===== src/rtl/uart_cmd_pkg.sv =====
// ============================================================================
//  Module   : uart_cmd_pkg
//  Brief    : Shared types/constants for the UART command frame parser.
//             Optional checksum stage enabled by UART_CMD_CSUM_EN.
//  Revision : 1.0
// ============================================================================
`default_nettype none

package uart_cmd_pkg;

    typedef enum logic [1:0] {
        IDLE    = 2'd0,
        OPCODE  = 2'd1,
        PAYLOAD = 2'd2
`ifdef UART_CMD_CSUM_EN
        ,
        CSUM    = 2'd3
`endif
    } state_t;

    localparam logic [7:0] HDR_BYTE = 8'hA5;
    localparam logic [7:0] OP_DISP  = 8'h44;
    localparam logic [7:0] OP_LED   = 8'h4C;
    localparam logic [7:0] OP_CLR   = 8'h43;

    function automatic logic op_valid(input logic [7:0] op);
        return (op == OP_DISP) || (op == OP_LED) || (op == OP_CLR);
    endfunction

    function automatic logic [1:0] op_len(input logic [7:0] op);
        case (op)
            OP_DISP: return 2'd2;
            OP_LED:  return 2'd1;
            default: return 2'd0;
        endcase
    endfunction

endpackage

`default_nettype wire


===== src/rtl/uart_cmd_timeout.sv =====
// ============================================================================
//  Module   : uart_cmd_timeout
//  Brief    : Inter-byte timeout counter with clear, enable and expire pulse.
//  Revision : 1.0
// ============================================================================
`default_nettype none

module uart_cmd_timeout #(
    parameter int TIMEOUT_CLKS = 1250000
) (
    input  logic clk,
    input  logic rst_n,
    input  logic clear,
    input  logic enable,
    output logic expire
);

    localparam int CW = (TIMEOUT_CLKS > 1) ? $clog2(TIMEOUT_CLKS) : 1;
    localparam logic [CW-1:0] C_LAST = CW'(TIMEOUT_CLKS - 1);

    logic [CW-1:0] r_cnt;

    assign expire = enable && (r_cnt == C_LAST);

    always_ff @(posedge clk or negedge rst_n) begin
        if (!rst_n) begin
            r_cnt <= '0;
        end else if (clear) begin
            r_cnt <= '0;
        end else if (enable) begin
            r_cnt <= expire ? '0 : r_cnt + CW'(1);
        end
    end

endmodule

`default_nettype wire


===== src/rtl/uart_cmd_ctrl.sv =====
// ============================================================================
//  Module   : uart_cmd_ctrl
//  Brief    : UART command frame parser driving display value and LEDs.
//             Define UART_CMD_CSUM_EN to require a trailing XOR checksum byte.
//  Revision : 1.0
// ============================================================================
`default_nettype none

module uart_cmd_ctrl
    import uart_cmd_pkg::*;
#(
    parameter int TIMEOUT_CLKS = 1250000
) (
    input  logic        clk,
    input  logic        rst_n,
    input  logic        rx_valid,
    input  logic [7:0]  rx_data,
    output logic [15:0] disp_val,
    output logic [3:0]  led,
    output logic        busy,
    output logic        frame_ok,
    output logic        frame_err
);

    state_t      r_state;
    state_t      w_state_nxt;
    logic        w_commit;
    logic        w_abort;
    logic        w_expire;
    logic        w_last;
    logic [7:0]  r_op;
    logic [1:0]  r_len;
    logic [1:0]  r_cnt;
    logic [7:0]  w_commit_op;
    logic [15:0] w_commit_data;

`ifdef UART_CMD_CSUM_EN
    logic [15:0] r_shadow;
    logic [15:0] w_shadow_nxt;
    logic [7:0]  r_csum;
    assign w_shadow_nxt  = {r_shadow[7:0], rx_data};
    assign w_commit_data = r_shadow;
`else
    // Commit happens on the last payload strobe, so that byte comes straight from rx_data.
    logic [7:0]  r_shadow;
    logic [7:0]  w_shadow_nxt;
    assign w_shadow_nxt  = rx_data;
    assign w_commit_data = {r_shadow, rx_data};
`endif

    assign w_last      = ((r_cnt + 2'd1) == r_len);
    assign w_commit_op = (r_state == OPCODE) ? rx_data : r_op;

    uart_cmd_timeout #(
        .TIMEOUT_CLKS (TIMEOUT_CLKS)
    ) u_timeout (
        .clk    (clk),
        .rst_n  (rst_n),
        .clear  (rx_valid),
        .enable (r_state != IDLE),
        .expire (w_expire)
    );

    always_ff @(posedge clk or negedge rst_n) begin
        if (!rst_n) r_state <= IDLE;
        else        r_state <= w_state_nxt;
    end

    always_comb begin
        w_state_nxt = r_state;
        w_commit    = 1'b0;
        w_abort     = 1'b0;
        case (r_state)
            IDLE: begin
                if (rx_valid && (rx_data == HDR_BYTE)) w_state_nxt = OPCODE;
            end
            OPCODE: begin
                if (rx_valid) begin
                    if (!op_valid(rx_data)) begin
                        w_abort     = 1'b1;
                        w_state_nxt = IDLE;
                    end else if (op_len(rx_data) != 2'd0) begin
                        w_state_nxt = PAYLOAD;
                    end else begin
`ifdef UART_CMD_CSUM_EN
                        w_state_nxt = CSUM;
`else
                        w_commit    = 1'b1;
                        w_state_nxt = IDLE;
`endif
                    end
                end
            end
            PAYLOAD: begin
                if (rx_valid && w_last) begin
`ifdef UART_CMD_CSUM_EN
                    w_state_nxt = CSUM;
`else
                    w_commit    = 1'b1;
                    w_state_nxt = IDLE;
`endif
                end
            end
`ifdef UART_CMD_CSUM_EN
            CSUM: begin
                if (rx_valid) begin
                    w_commit    = (rx_data == r_csum);
                    w_abort     = (rx_data != r_csum);
                    w_state_nxt = IDLE;
                end
            end
`endif
            default: w_state_nxt = IDLE;
        endcase
        // A byte arriving in the expiry cycle takes priority over the timeout.
        if ((r_state != IDLE) && !rx_valid && w_expire) begin
            w_abort     = 1'b1;
            w_state_nxt = IDLE;
        end
    end

    always_comb begin
        busy = (r_state != IDLE);
    end

    always_ff @(posedge clk or negedge rst_n) begin
        if (!rst_n) begin
            r_op      <= '0;
            r_len     <= '0;
            r_cnt     <= '0;
            r_shadow  <= '0;
`ifdef UART_CMD_CSUM_EN
            r_csum    <= '0;
`endif
            disp_val  <= '0;
            led       <= '0;
            frame_ok  <= 1'b0;
            frame_err <= 1'b0;
        end else begin
            frame_ok  <= w_commit;
            frame_err <= w_abort;
            if ((r_state == OPCODE) && rx_valid) begin
                r_op  <= rx_data;
                r_len <= op_len(rx_data);
                r_cnt <= 2'd0;
`ifdef UART_CMD_CSUM_EN
                r_csum <= rx_data;
`endif
            end
            if ((r_state == PAYLOAD) && rx_valid) begin
                r_shadow <= w_shadow_nxt;
                r_cnt    <= r_cnt + 2'd1;
`ifdef UART_CMD_CSUM_EN
                r_csum   <= r_csum ^ rx_data;
`endif
            end
            if (w_commit) begin
                case (w_commit_op)
                    OP_DISP: disp_val <= w_commit_data;
                    OP_LED:  led      <= w_commit_data[3:0];
                    OP_CLR: begin
                        disp_val <= '0;
                        led      <= '0;
                    end
                    default: ;
                endcase
            end
        end
    end

endmodule

`default_nettype wire


===== config.mk =====
export PLATFORM = ihp-sg13g2
export DESIGN_NAME = uart_cmd_ctrl
export DESIGN_NICKNAME = d
export VERILOG_FILES = /design/src/rtl/uart_cmd_pkg.sv /design/src/rtl/uart_cmd_timeout.sv /design/src/rtl/uart_cmd_ctrl.sv
export SDC_FILE = /design/constraint.sdc
export NUM_CORES = 1
export LEC_CHECK = 0
export BUFFER_PORTS_ARGS = -buffer_cell sg13g2_buf_2
export CAP_MARGIN = 20
export CELL_PAD_IN_SITES_DETAIL_PLACEMENT = 0
export CELL_PAD_IN_SITES_GLOBAL_PLACEMENT = 1
export CORE_AREA = 20 20 131 134
export CTS_CLUSTER_DIAMETER = 50
export DETAILED_ROUTE_END_ITERATION = 8
export DIE_AREA = 0 0 151 154
export PLACE_DENSITY = 0.87
export SETUP_SLACK_MARGIN = 0.15
export SYNTH_ARGS = -nofsm -noshare
export SYNTH_HDL_FRONTEND = slang
export SYNTH_SLANG_ARGS = --single-unit

===== constraint.sdc =====
create_clock -name clk -period 2.45 [get_ports clk]
set_input_delay 0.49 -clock clk [delete_from_list [all_inputs] [get_ports clk]]
set_output_delay 0.49 -clock clk [all_outputs]
set_load 0.02 [all_outputs]

======== After elaboration in Yosys (flattened, before gate mapping) ========
Cells that the tools add are included.
storage, ports and cells
  logic and storage cells ................. 74
  bits of input ports ..................... 11
  flip-flop bits (word level) ............. 65
  output and inout bits ................... 23
operators by class
  reductions and logical operators ........ 20
  equality and inequality tests ........... 14
  mux-type cells .......................... 28
  $add $sub $neg .......................... 2
operator list
  kind                                                 count
  two-way mux 21 bit                                   3
  equality test 8 x 7 -> 1 bit, second input constant  6
  one-hot mux 16 bit (2 select lines)                  1
  two-way mux 2 bit                                    11
  adder 21 x 1 -> 21 bit, second input constant        1
  equality test 21 bit, second input constant          1
  nonzero test 2 bit                                   6
  != test 3 bit, second input constant                 3
  equality test 8 bit, second input constant           1
  two-way mux 1 bit                                    8
  two-way mux 8 bit                                    1
  one-hot mux 4 bit (2 select lines)                   1
  logical AND 1 bit                                    7
  one-hot mux 2 bit (3 select lines)                   1
  one-hot mux 2 bit (2 select lines)                   1
  AND reduction 2 bit                                  2
  AND reduction 3 bit                                  1
  adder 2 x 1 -> 2 bit, second input constant          1
  equality test 2 x 1 -> 1 bit, second input constant  1
  equality test 2 bit                                  1
  equality test 2 bit, second input constant           1
  zero test 2 bit                                      1
  logical OR 1 bit                                     2
  one-hot mux 1 bit (2 select lines)                   1
  zero test 1 bit                                      1

======== Depth between registers and ports, before layout ========
Gate-level depths: netlist of run 1.
  word-level depth ........................ 12
  mapped depth ............................ 10
  depth with buffers taken out ............ 6

======== Cells and area by module ========
From an unflattened synthesis of run 1, not the netlist that was laid out.
unflattened totals
  cells, all modules ...................... 344
  area, all modules ....................... 5762.5 um^2
modules (own cells, without submodules)
  module            area an instance (um^2)  cells an instance  times used  seq. area each (um^2)
  uart_cmd_ctrl     3706.8                   217                1           2155.5
  uart_cmd_timeout  2055.7                   127                1           1028.8

======== Worst setup path before layout of run 1 ========
OpenSTA, ideal clock, no wires.
  kind .................................... input port to flip-flop
  start ................................... in rx_valid
  end ..................................... reg disp_val[0]
  setup time .............................. 0.123 ns
  path slack .............................. 1.017 ns
  cell stages on the path ................. 10
  arrival time ............................ 1.310 ns
  buffers on the path ..................... 4
  required time ........................... 2.327 ns
  cells stage by stage .................... buf_8 nand3b_1 buf_2 nor3_1 a22oi_1 nand3b_1 buf_2 buf_2 nand2_1 o21ai_1
between the ends
  word-level cells in the longest chain between the ends .. 4
  elaborated cells on any way between the ends .. 5
  classes of those cells .................. mux (3); reduce/logical (2)
ends and longest elaborated chain
  item                                      RTL line              text
  from (decl)                               uart_cmd_ctrl.sv:16   input logic rx_valid,
  logical AND 1 bit                         uart_cmd_ctrl.sv:95   if (rx_valid && w_last) begin
  two-way mux 1 bit                         uart_cmd_ctrl.sv:95
  one-hot mux 1 bit (2 select lines) (*)    uart_cmd_ctrl.sv:73   case (r_state)
  AND reduction 2 bit (no source line) (*)  -
  to (signal assigned)                      uart_cmd_ctrl.sv:159  OP_DISP: disp_val <= w_commit_data;
  to (decl)                                 uart_cmd_ctrl.sv:18   output logic [15:0] disp_val,
Every way passes the cells marked *; elsewhere a longest branch is shown, timed or not.
A chain may end at the register's enable or synchronous reset.

======== Worst setup path in the final report of run 1 ========
  start ................................... reg r_state[0]
  end ..................................... out busy
between the ends
  word-level cells in the longest chain between the ends .. 1
ends and longest elaborated chain
  item                    RTL line              text
  from (decl)             uart_cmd_ctrl.sv:25   state_t r_state;
  from (signal assigned)  uart_cmd_ctrl.sv:66   else r_state <= w_state_nxt;
  nonzero test 2 bit      uart_cmd_ctrl.sv:123  busy = (r_state != IDLE);
  to (decl)               uart_cmd_ctrl.sv:20   output logic busy,
Every way passes these cells.

==> impl_metrics.json, run 1 <==
{
  "status": "finished with violations",
  "violations": "fanout limit",
  "wl_mm": 9.02,
  "clkTransAtPathRegs_ps": 30,
  "setup_viol": 0,
  "ys_types": 30,
  "finalHoldViolCount": 0,
  "slew_headroom_pct": 86.2,
  "cellLeakagePower_nw": 391,
  "r2r_cells": 8,
  "synth_compound_area_share_pct": 8.43,
  "cts_buffers": 17,
  "path_class": "reg2out",
  "timing.setup.tns_ps": 0,
  "antenna_left": 0,
  "syn_avg_cell_area_um2": 17.1,
  "cts.htree.levels": 4,
  "routedWlPerCell_um": 22.7,
  "coreArea_mm2": 0.0121,
  "grt_pass1_wl_mm": 15.0,
  "stdcell_count": 397,
  "cts_tree": "built",
  "die_y_um": 154,
  "num_tap_cells": 0,
  "postCtsHoldBufs": 0,
  "via_count": 2275,
  "hpwl_mm": 6.95,
  "worst_setup_path_start_kind": "register",
  "routedLengthmetal2_mm": 5.03,
  "power_mw": 2.37,
  "final_util_pct": 52.2,
  "antenna-diode-count": 0,
  "place.gp.congestion": 0.495,
  "whs_ps": 284,
  "syn2layout_area_growth_pct": 14.8,
  "synthMuxAreaShare_pct": 0.659,
  "cts-root-buf": "buf_4",
  "route.metal3.wl_mm": 3.89,
  "finClkSkew_ps": 4.50,
  "worst-slew-pin-transition_ps": 347,
  "worst_slack_ps": 958,
  "cts.sinks": 65,
  "critPathArrivalTime_ps": 1000,
  "clk_latency_ps": 330,
  "min_period_over_period_pct": 60.9,
  "nets": 395,
  "clockBufferDepth": 2,
  "dp_slack_ps": 688,
  "dr.pass1.iters": 4,
  "final_layout_size_suffix_gt1_share_pct": 14.1,
  "seq_area_frac_synth_pct": 57.8,
  "worstPathRequired_ps": 1960,
  "initial_core_util_pct": 45.5,
  "cts_setup_buffers": 0,
  "synthXorXnorAreaFrac_pct": 5.54,
  "die_area_mm2": 0.0233,
  "drv_fanout": 1,
  "dr.first_iter.drc_count": 102,
  "drv_cap": 0,
  "syn_area_mm2": 0.00551,
  "postSynthCellCount": 322,
  "slew_viol_final": 0,
  "grt_use_total_pct": 5.76,
  "p_per_area_mw_per_mm2": 375,
  "die_w_um": 151,
  "nFillCells": 685,
  "peakVddDrop_mv": 3.84,
  "hold-path-cell-count": 2,
  "ys_seq_elements": 65,
  "port_buffers": 33,
  "cts_resized": 0,
  "antenna_found_initial": 0,
  "overflow": 0,
  "fmax_mhz": 670,
  "synth_warnings": 1,
  "wl_metal4_um": 105,
  "synth_comb_area_leader": "simple AND/OR/NAND/NOR gates",
  "grt_max_degree": 17,
  "period_needed_ps": 1490,
  "row_count": 29,
  "viasPerCell": 5.73,
  "cp-end-kind": "output pin",
  "critical_path_peak_fanout": 7,
  "rsz0062_at_grt": "no",
  "syn_nets": 333,
  "num_io_pins": 34,
  "grt_pass1_vias": 2389,
  "fin_area_mm2": 0.00632,
  "place_area_mm2": 0.00585,
  "yosys.area_share.simple_pct": 22.8,
  "dp.cells": 365,
  "drc": 0,
  "hp-class": "reg2reg"
}
-- state kept, by name, indices dropped and copies added (netlist names) --
name,cells
disp_val,16
frame_err,1
frame_ok,1
led,4
r_cnt,2
r_len,2
r_op,8
r_shadow,8
r_state,2
u_timeout.r_cnt,21
-- logic make-up after synthesis --
kind of cell,after synthesis
xor+xnor,21
compound gates,50
mux,2
flops,65
simple gates,146
buf+inv,38
-- path summary, 6_finish.rpt --
| check | startpoint | to | slack, ps |
|---|---|---|---|
| min | disp_val[0] | disp_val[0] | 280 |
| max reg2reg | r_state[1] | disp_val[5] | 960 |
| max in group asynchronous | rst_n | u_timeout.r_cnt[17] | 1440 |
| min reg2reg | disp_val[0] | disp_val[0] | 280 |
| max | r_state[0] | busy | 960 |
| min in group asynchronous | rst_n | led[1] | 400 |
-- per-layer routing --
layer   vias up  GRT usage, %  share of wire [%]
Metal1     1246             -                  -
Metal2     1001          14.2                 56
Metal3       28          9.26                 43
Metal4        0             0                1.2
Metal5        -             0                  0
-- power breakdown --
group,total (mW),switching [mW],internal (mW)
Clock,0.816,0.307,0.509
Sequential,1.48,0.0135,1.47
Combinational,0.0731,0.0480,0.0251
-- Yosys cell counts --
cell      count  share of area (%)
or4_1         1               0.26
buf_2         5               0.82
inv_1        26                2.6
nor4_1        5               0.99
and4_1        1               0.26
nand2b_1      8                1.3
xor2_1       13                3.4
nand3b_1      4               0.92
nor3_1        9                1.5
nand2_2       1               0.20
and3_1        1               0.23
and2_1        4               0.66
nand3_1      10                1.6
a21oi_1       2               0.33
xnor2_1       8                2.1
mux2_1        2               0.66
o21ai_1      44                7.2
nor2b_1       6               0.99
nor2_1       30                4.0
nor4_2        2               0.79
buf_4         1               0.26
or2_1         3               0.49
buf_8         1               0.43
buf_1         5               0.66
nand2_1      54                7.1
a22oi_1       2               0.39
nand4_1       6                1.2
dfrbpq_1     65                 58
a21o_1        2               0.46
and4_2        1               0.30
-- placed cells by master (no fill, tap or decap), types with 2 or more instances in the layout --
| cell type | count |
|---|---|
| a21o_1 | 2 |
| a21oi_1 | 2 |
| a22oi_1 | 2 |
| and2_1 | 4 |
| buf_1 | 20 |
| buf_2 | 35 |
| buf_8 | 16 |
| dfrbpq_1 | 65 |
| inv_1 | 41 |
| mux2_1 | 2 |
| nand2_1 | 54 |
| nand2b_1 | 8 |
| nand3_1 | 10 |
| nand3b_1 | 4 |
| nand4_1 | 6 |
| nor2_1 | 30 |
| nor2b_1 | 6 |
| nor3_1 | 9 |
| nor4_1 | 5 |
| nor4_2 | 2 |
| o21ai_1 | 44 |
| or2_1 | 3 |
| xnor2_1 | 8 |
| xor2_1 | 13 |
-- worst max-delay path, stage by stage (launching register included) --
cell and delay, ps:
dfrbpq_1 230, nor2_1 210, inv_1 120, buf_2 120
-- area by class of cell --
cell class                 instances  area [um2]  area share (%)
inverter                          26         142            2.24
timing repair buffer              55         463            7.32
sequential                        65        3180            50.4
multi-input combinational        219        2060            32.6
clock inverter                    15        81.6            1.29
clock buffer                      17         392            6.20
Note: power is estimated with default switching activity, not from simulation.
==> run 2, diff against run 1 <==
==> constraint.sdc (replaced) <==
create_clock -name clk -period 1.5 [get_ports clk]
set_input_delay 0.3 -clock clk [delete_from_list [all_inputs] [get_ports clk]]
set_output_delay 0.3 -clock clk [all_outputs]
set_load 0.02 [all_outputs]
==> impl_metrics.json, run 2 (synthesized netlist as in run 1, its figures left out) <==
{
  "status": "finished with violations",
  "violations": "fanout limit",
  "num_io_pins": 34,
  "slew_viol_final": 0,
  "worstPathRequired_ps": 1700,
  "p_per_area_mw_per_mm2": 604,
  "cts_tree": "built",
  "grt_use_total_pct": 5.59,
  "port_buffers": 33,
  "drv_cap": 0,
  "viasPerCell": 5.61,
  "clk_latency_ps": 330,
  "r2r_cells": 6,
  "drc": 0,
  "layout_commonest_cell": "dfrbpq_1",
  "slowest_stage": "dfrbpq_1",
  "final_cell_mix": "dfrbpq_1, nand2_1, o21ai_1",
  "slew_headroom_pct": 88.5,
  "min_period_over_period_pct": 83.4,
  "period_needed_ps": 1250,
  "worst_slack_ps": 249,
  "grt_max_degree": 17,
  "place.gp.congestion": 0.507,
  "die_w_um": 151,
  "reg2reg_to": "led[1]",
  "clockBufferDepth": 2,
  "path_cells": "nor2b_1 -> nand3_1 -> and2_1 -> nor3_1 -> nand2_1 -> o21ai_1",
  "cp-end-kind": "register",
  "regToRegSetupSlack_ps": 250,
  "routedLengthmetal2_mm": 5.18,
  "dp_slack_ps": 76.5,
  "row_count": 29,
  "cts-root-buf": "buf_4",
  "timing.setup.tns_ps": 0,
  "cp.depth": 6,
  "initial_core_util_pct": 45.5,
  "die_area_mm2": 0.0233,
  "wl_mm": 9.04,
  "coreArea_mm2": 0.0121,
  "routedWlPerCell_um": 22.0,
  "syn2layout_area_growth_pct": 17.2,
  "grt_pass1_vias": 2330,
  "route.metal3.wl_mm": 3.75,
  "via_count": 2305,
  "timing.rr.start": "r_state[0]",
  "antenna_left": 0,
  "critical_path_peak_fanout": 7,
  "critPathArrivalTime_ps": 1450,
  "wl_metal4_um": 110,
  "num_tap_cells": 0,
  "antenna_found_initial": 0,
  "clkTransAtPathRegs_ps": 30,
  "worst-slew-pin-transition_ps": 288,
  "largest_reg_flops": 21,
  "cts_buffers": 17,
  "hpwl_mm": 6.94,
  "dr.first_iter.drc_count": 93,
  "finalHoldViolCount": 0,
  "overflow": 0,
  "peakVddDrop_mv": 5.22,
  "top_layer_used": "Metal4",
  "fmax_mhz": 800,
  "cts.sinks": 65,
  "dr.pass1.iters": 4,
  "worst_setup_path_start_kind": "register",
  "grt_pass1_wl_mm": 14.5,
  "power_mw": 3.90,
  "cellLeakagePower_nw": 387,
  "die_y_um": 154,
  "endpoint": "led[1]",
  "crit_family": "simple AND/OR/NAND/NOR gates",
  "drv_fanout": 1,
  "final_layout_size_suffix_gt1_share_pct": 14.8,
  "place_area_mm2": 0.00593,
  "setup_viol": 0,
  "finClkSkew_ps": 4.37,
  "startpoint": "r_state[0]",
  "slowest_delay_ps": 250,
  "reg_top3": "u_timeout.r_cnt x21, disp_val x16",
  "cts.htree.levels": 4,
  "nets": 409,
  "hp-class": "in2async",
  "fin_area_mm2": 0.00645,
  "rsz0062_at_grt": "yes",
  "largest_register": "u_timeout.r_cnt",
  "postCtsHoldBufs": 0,
  "antenna-diode-count": 0,
  "path_class": "reg2reg",
  "crit_buf_inv": 0
}
-- run 2: cell type report --
type	instances	area (um2)
Multi-Input combinational cell	219	2080
Timing Repair Buffer	69	573
Fill cell	666	5650
Inverter	26	142
Clock buffer	17	392
Sequential cell	65	3190
Clock inverter	15	81.6
-- run 2: where the power goes --
part / switching [mW] / internal (mW) / total [mW]
Combinational: 0.0791 / 0.0442 / 0.123
Sequential: 0.0229 / 2.40 / 2.43
Clock: 0.517 / 0.832 / 1.35
-- run 2: through the flow --
| stage | util [%] | hold slack, ps | instances |
|---|---|---|---|
| after floorplan | - | 260 | 322 |
| after global placement | 49.0 | 271 | 377 |
| after detailed placement | 49.0 | 276 | 377 |
| after CTS | 53.0 | 139 | 409 |
| after global routing | 53.3 | 129 | 411 |
| final | 53.3 | 153 | 411 |
-- run 2: how the worst min path moves through the flow --
stage,depth (start not counted),slack [ps],startpoint,end
6_report,1,150,rst_n,r_shadow[1]
3_5_place_dp,2,280,disp_val[14],disp_val[14]
4_1_cts,1,140,rst_n,r_shadow[1]
3_3_place_gp,2,270,r_shadow[0],r_shadow[0]
2_1_floorplan,2,260,r_op[7],r_op[7]
5_1_grt,1,130,rst_n,r_shadow[1]
-- run 2: layer usage --
layer   global-route usage [%]  vias up
Metal5                       0        -
Metal2                    14.2     1001
Metal1                       -     1283
Metal3                    8.66       21
Metal4                       0        0
-- run 2: what timing repair did --
| action | in CTS | in global routing |
|---|---|---|
| resized for setup | 0 | 7 |
| setup buffers | 0 | 2 |
| endpoints found under the setup margin | 0 | 21 |
==> run 3, diff against run 2 <==
--- a/config.mk
+++ b/config.mk
@@ -9,11 +9,11 @@
 export CAP_MARGIN = 20
 export CELL_PAD_IN_SITES_DETAIL_PLACEMENT = 0
 export CELL_PAD_IN_SITES_GLOBAL_PLACEMENT = 1
-export CORE_AREA = 20 20 131 134
+export CORE_AREA = 20 20 136 139
 export CTS_CLUSTER_DIAMETER = 50
 export DETAILED_ROUTE_END_ITERATION = 8
-export DIE_AREA = 0 0 151 154
-export PLACE_DENSITY = 0.87
+export DIE_AREA = 0 0 156 159
+export PLACE_DENSITY = 0.84
 export SETUP_SLACK_MARGIN = 0.15
 export SYNTH_ARGS = -nofsm -noshare
 export SYNTH_HDL_FRONTEND = slang
==> constraint.sdc (replaced) <==
create_clock -name clk -period 1.1 [get_ports clk]
set_input_delay 0.22 -clock clk [delete_from_list [all_inputs] [get_ports clk]]
set_output_delay 0.22 -clock clk [all_outputs]
set_load 0.02 [all_outputs]
==> impl_metrics.json, run 3 (synthesized netlist as in run 1, its figures left out) <==
{
  "status": "finished with violations",
  "violations": "fanout limit, setup timing",
  "row_count": 30,
  "routedLengthmetal2_mm": 6.14,
  "worstPathRequired_ps": 1310,
  "die_y_um": 159,
  "fmax_mhz": 838,
  "overflow": 0,
  "finalHoldViolCount": 0,
  "finClkSkew_ps": 4.42,
  "drv_fanout": 1,
  "final_util_pct": 59.1,
  "drv_cap": 0,
  "crit_family": "simple AND/OR/NAND/NOR gates",
  "die_area_mm2": 0.0248,
  "antenna_left": 0,
  "via_count": 2689,
  "wl_metal4_um": 202,
  "die_w_um": 156,
  "rsz0062_at_grt": "yes",
  "path_cells": "nand4_1 -> buf_2 -> nor4_2 -> and4_2 -> nand2_2 -> xor2_1 -> nor2_1",
  "cp-end-kind": "register",
  "reg_top3": "u_timeout.r_cnt x21, disp_val x16",
  "clockBufferDepth": 2,
  "nets": 497,
  "hpwl_mm": 7.80,
  "largest_reg_flops": 21,
  "multiInputGateArea_mm2": 0.00228,
  "regArea_mm2": 0.00320,
  "worst-slew-pin-transition_ps": 287,
  "slowest_stage": "and4_2",
  "hp-class": "in2async",
  "slowest_delay_ps": 240,
  "drc": 0,
  "crit_buf_inv": 1,
  "period_needed_ps": 1190,
  "slew_headroom_pct": 88.5,
  "wl_mm": 10.8,
  "slew_viol_final": 0,
  "port_buffers": 33,
  "grt_use_total_pct": 6.08,
  "antenna-diode-count": 0,
  "cts_buffers": 17,
  "routedWlPerCell_um": 21.6,
  "initial_core_util_pct": 42.0,
  "num_tap_cells": 0,
  "largest_register": "u_timeout.r_cnt",
  "power_mw": 5.36,
  "dr.pass1.iters": 4,
  "viasPerCell": 5.39,
  "place.gp.congestion": 0.497,
  "postCtsHoldBufs": 0,
  "peakVddDrop_mv": 7.44,
  "antenna_found_initial": 0,
  "critPathArrivalTime_ps": 1400,
  "final_layout_size_suffix_gt1_share_pct": 30.9,
  "route.metal3.wl_mm": 4.46,
  "grt_pass1_wl_mm": 17.1,
  "cts.sinks": 65,
  "p_per_area_mw_per_mm2": 691,
  "dr.first_iter.drc_count": 145,
  "whs_ps": 88.8,
  "num_io_pins": 34,
  "min_period_over_period_pct": 108,
  "coreArea_mm2": 0.0131,
  "final_cell_mix": "buf_1, dfrbpq_1, buf_2",
  "clkTransAtPathRegs_ps": 30,
  "cts_tree": "built",
  "cts-root-buf": "buf_4",
  "worst_setup_path_start_kind": "register",
  "setup_viol": 36,
  "clk_latency_ps": 330,
  "grt_pass1_vias": 2800,
  "critical_path_peak_fanout": 3,
  "worst_slack_ps": -92.7,
  "path_class": "reg2reg",
  "cts.htree.levels": 4,
  "grt_max_degree": 17,
  "syn2layout_area_growth_pct": 40.9,
  "cellLeakagePower_nw": 393,
  "layout_commonest_cell": "buf_1",
  "nFillCells": 672
}
[run 3: power by group]
part	internal, mW	switching, mW
combinational	0.0950	0.128
sequential	3.28	0.0294
clock	1.14	0.698
total	4.51	0.855
[run 3: what timing repair did]
| action | CTS | global route |
|---|---|---|
| pin swaps | 20 | 18 |
| setup endpoints to repair | 56 | 57 |
| setup buffers | 15 | 10 |
| gates resized for setup | 48 | 40 |
[run 3: final timing paths]
path / startpoint / end / slack (ps) / cells past startpoint
max: u_timeout.r_cnt[3] / u_timeout.r_cnt[19] / -90 / 7
min: rst_n / disp_val[6] / 90 / 1
max reg2reg: u_timeout.r_cnt[3] / u_timeout.r_cnt[19] / -90 / 7
min reg2reg: disp_val[14] / disp_val[14] / 280 / 2
max in group asynchronous: rst_n / r_shadow[4] / 640 / 3
min in group clk: rx_data[1] / led[1] / 150 / 4
[run 3: cell type report]
| class | instances | area share (%) |
|---|---|---|
| Sequential cell | 65 | 41.2 |
| Clock inverter | 15 | 1.05 |
| Timing Repair Buffer | 157 | 21.4 |
| Inverter | 26 | 1.89 |
| Multi-Input combinational cell | 219 | 29.4 |
| Clock buffer | 17 | 5.05 |
[run 3: worst reg2reg max path, delay by kind of cell (launching register included)]
kind          cells  stage delay [ps]
simple gates      5              660
buf+inv           1              130
flops             1              180
xor+xnor          1              100
[run 3: metal layers]
metal   up-vias  share of wire, %  GRT usage, %
Metal1     1463                 -             -
Metal2     1188                57          15.9
Metal3       38                41          9.14
Metal4        0               1.9             0
Metal5        -                 0             0
[run 3: metrics by stage]
step | setup slack [ps] | instance area [um2] | TNS [ps] | std cells
floorplan | -17.0 | 5630 | -147 | 322
global route | -178 | 7760 | -5240 | 499
CTS | -110 | 7430 | -1580 | 489
global placement | -132 | 6570 | -2370 | 442
finish | -92.7 | 7760 | -1480 | 499
detailed placement | -157 | 6570 | -3140 | 442
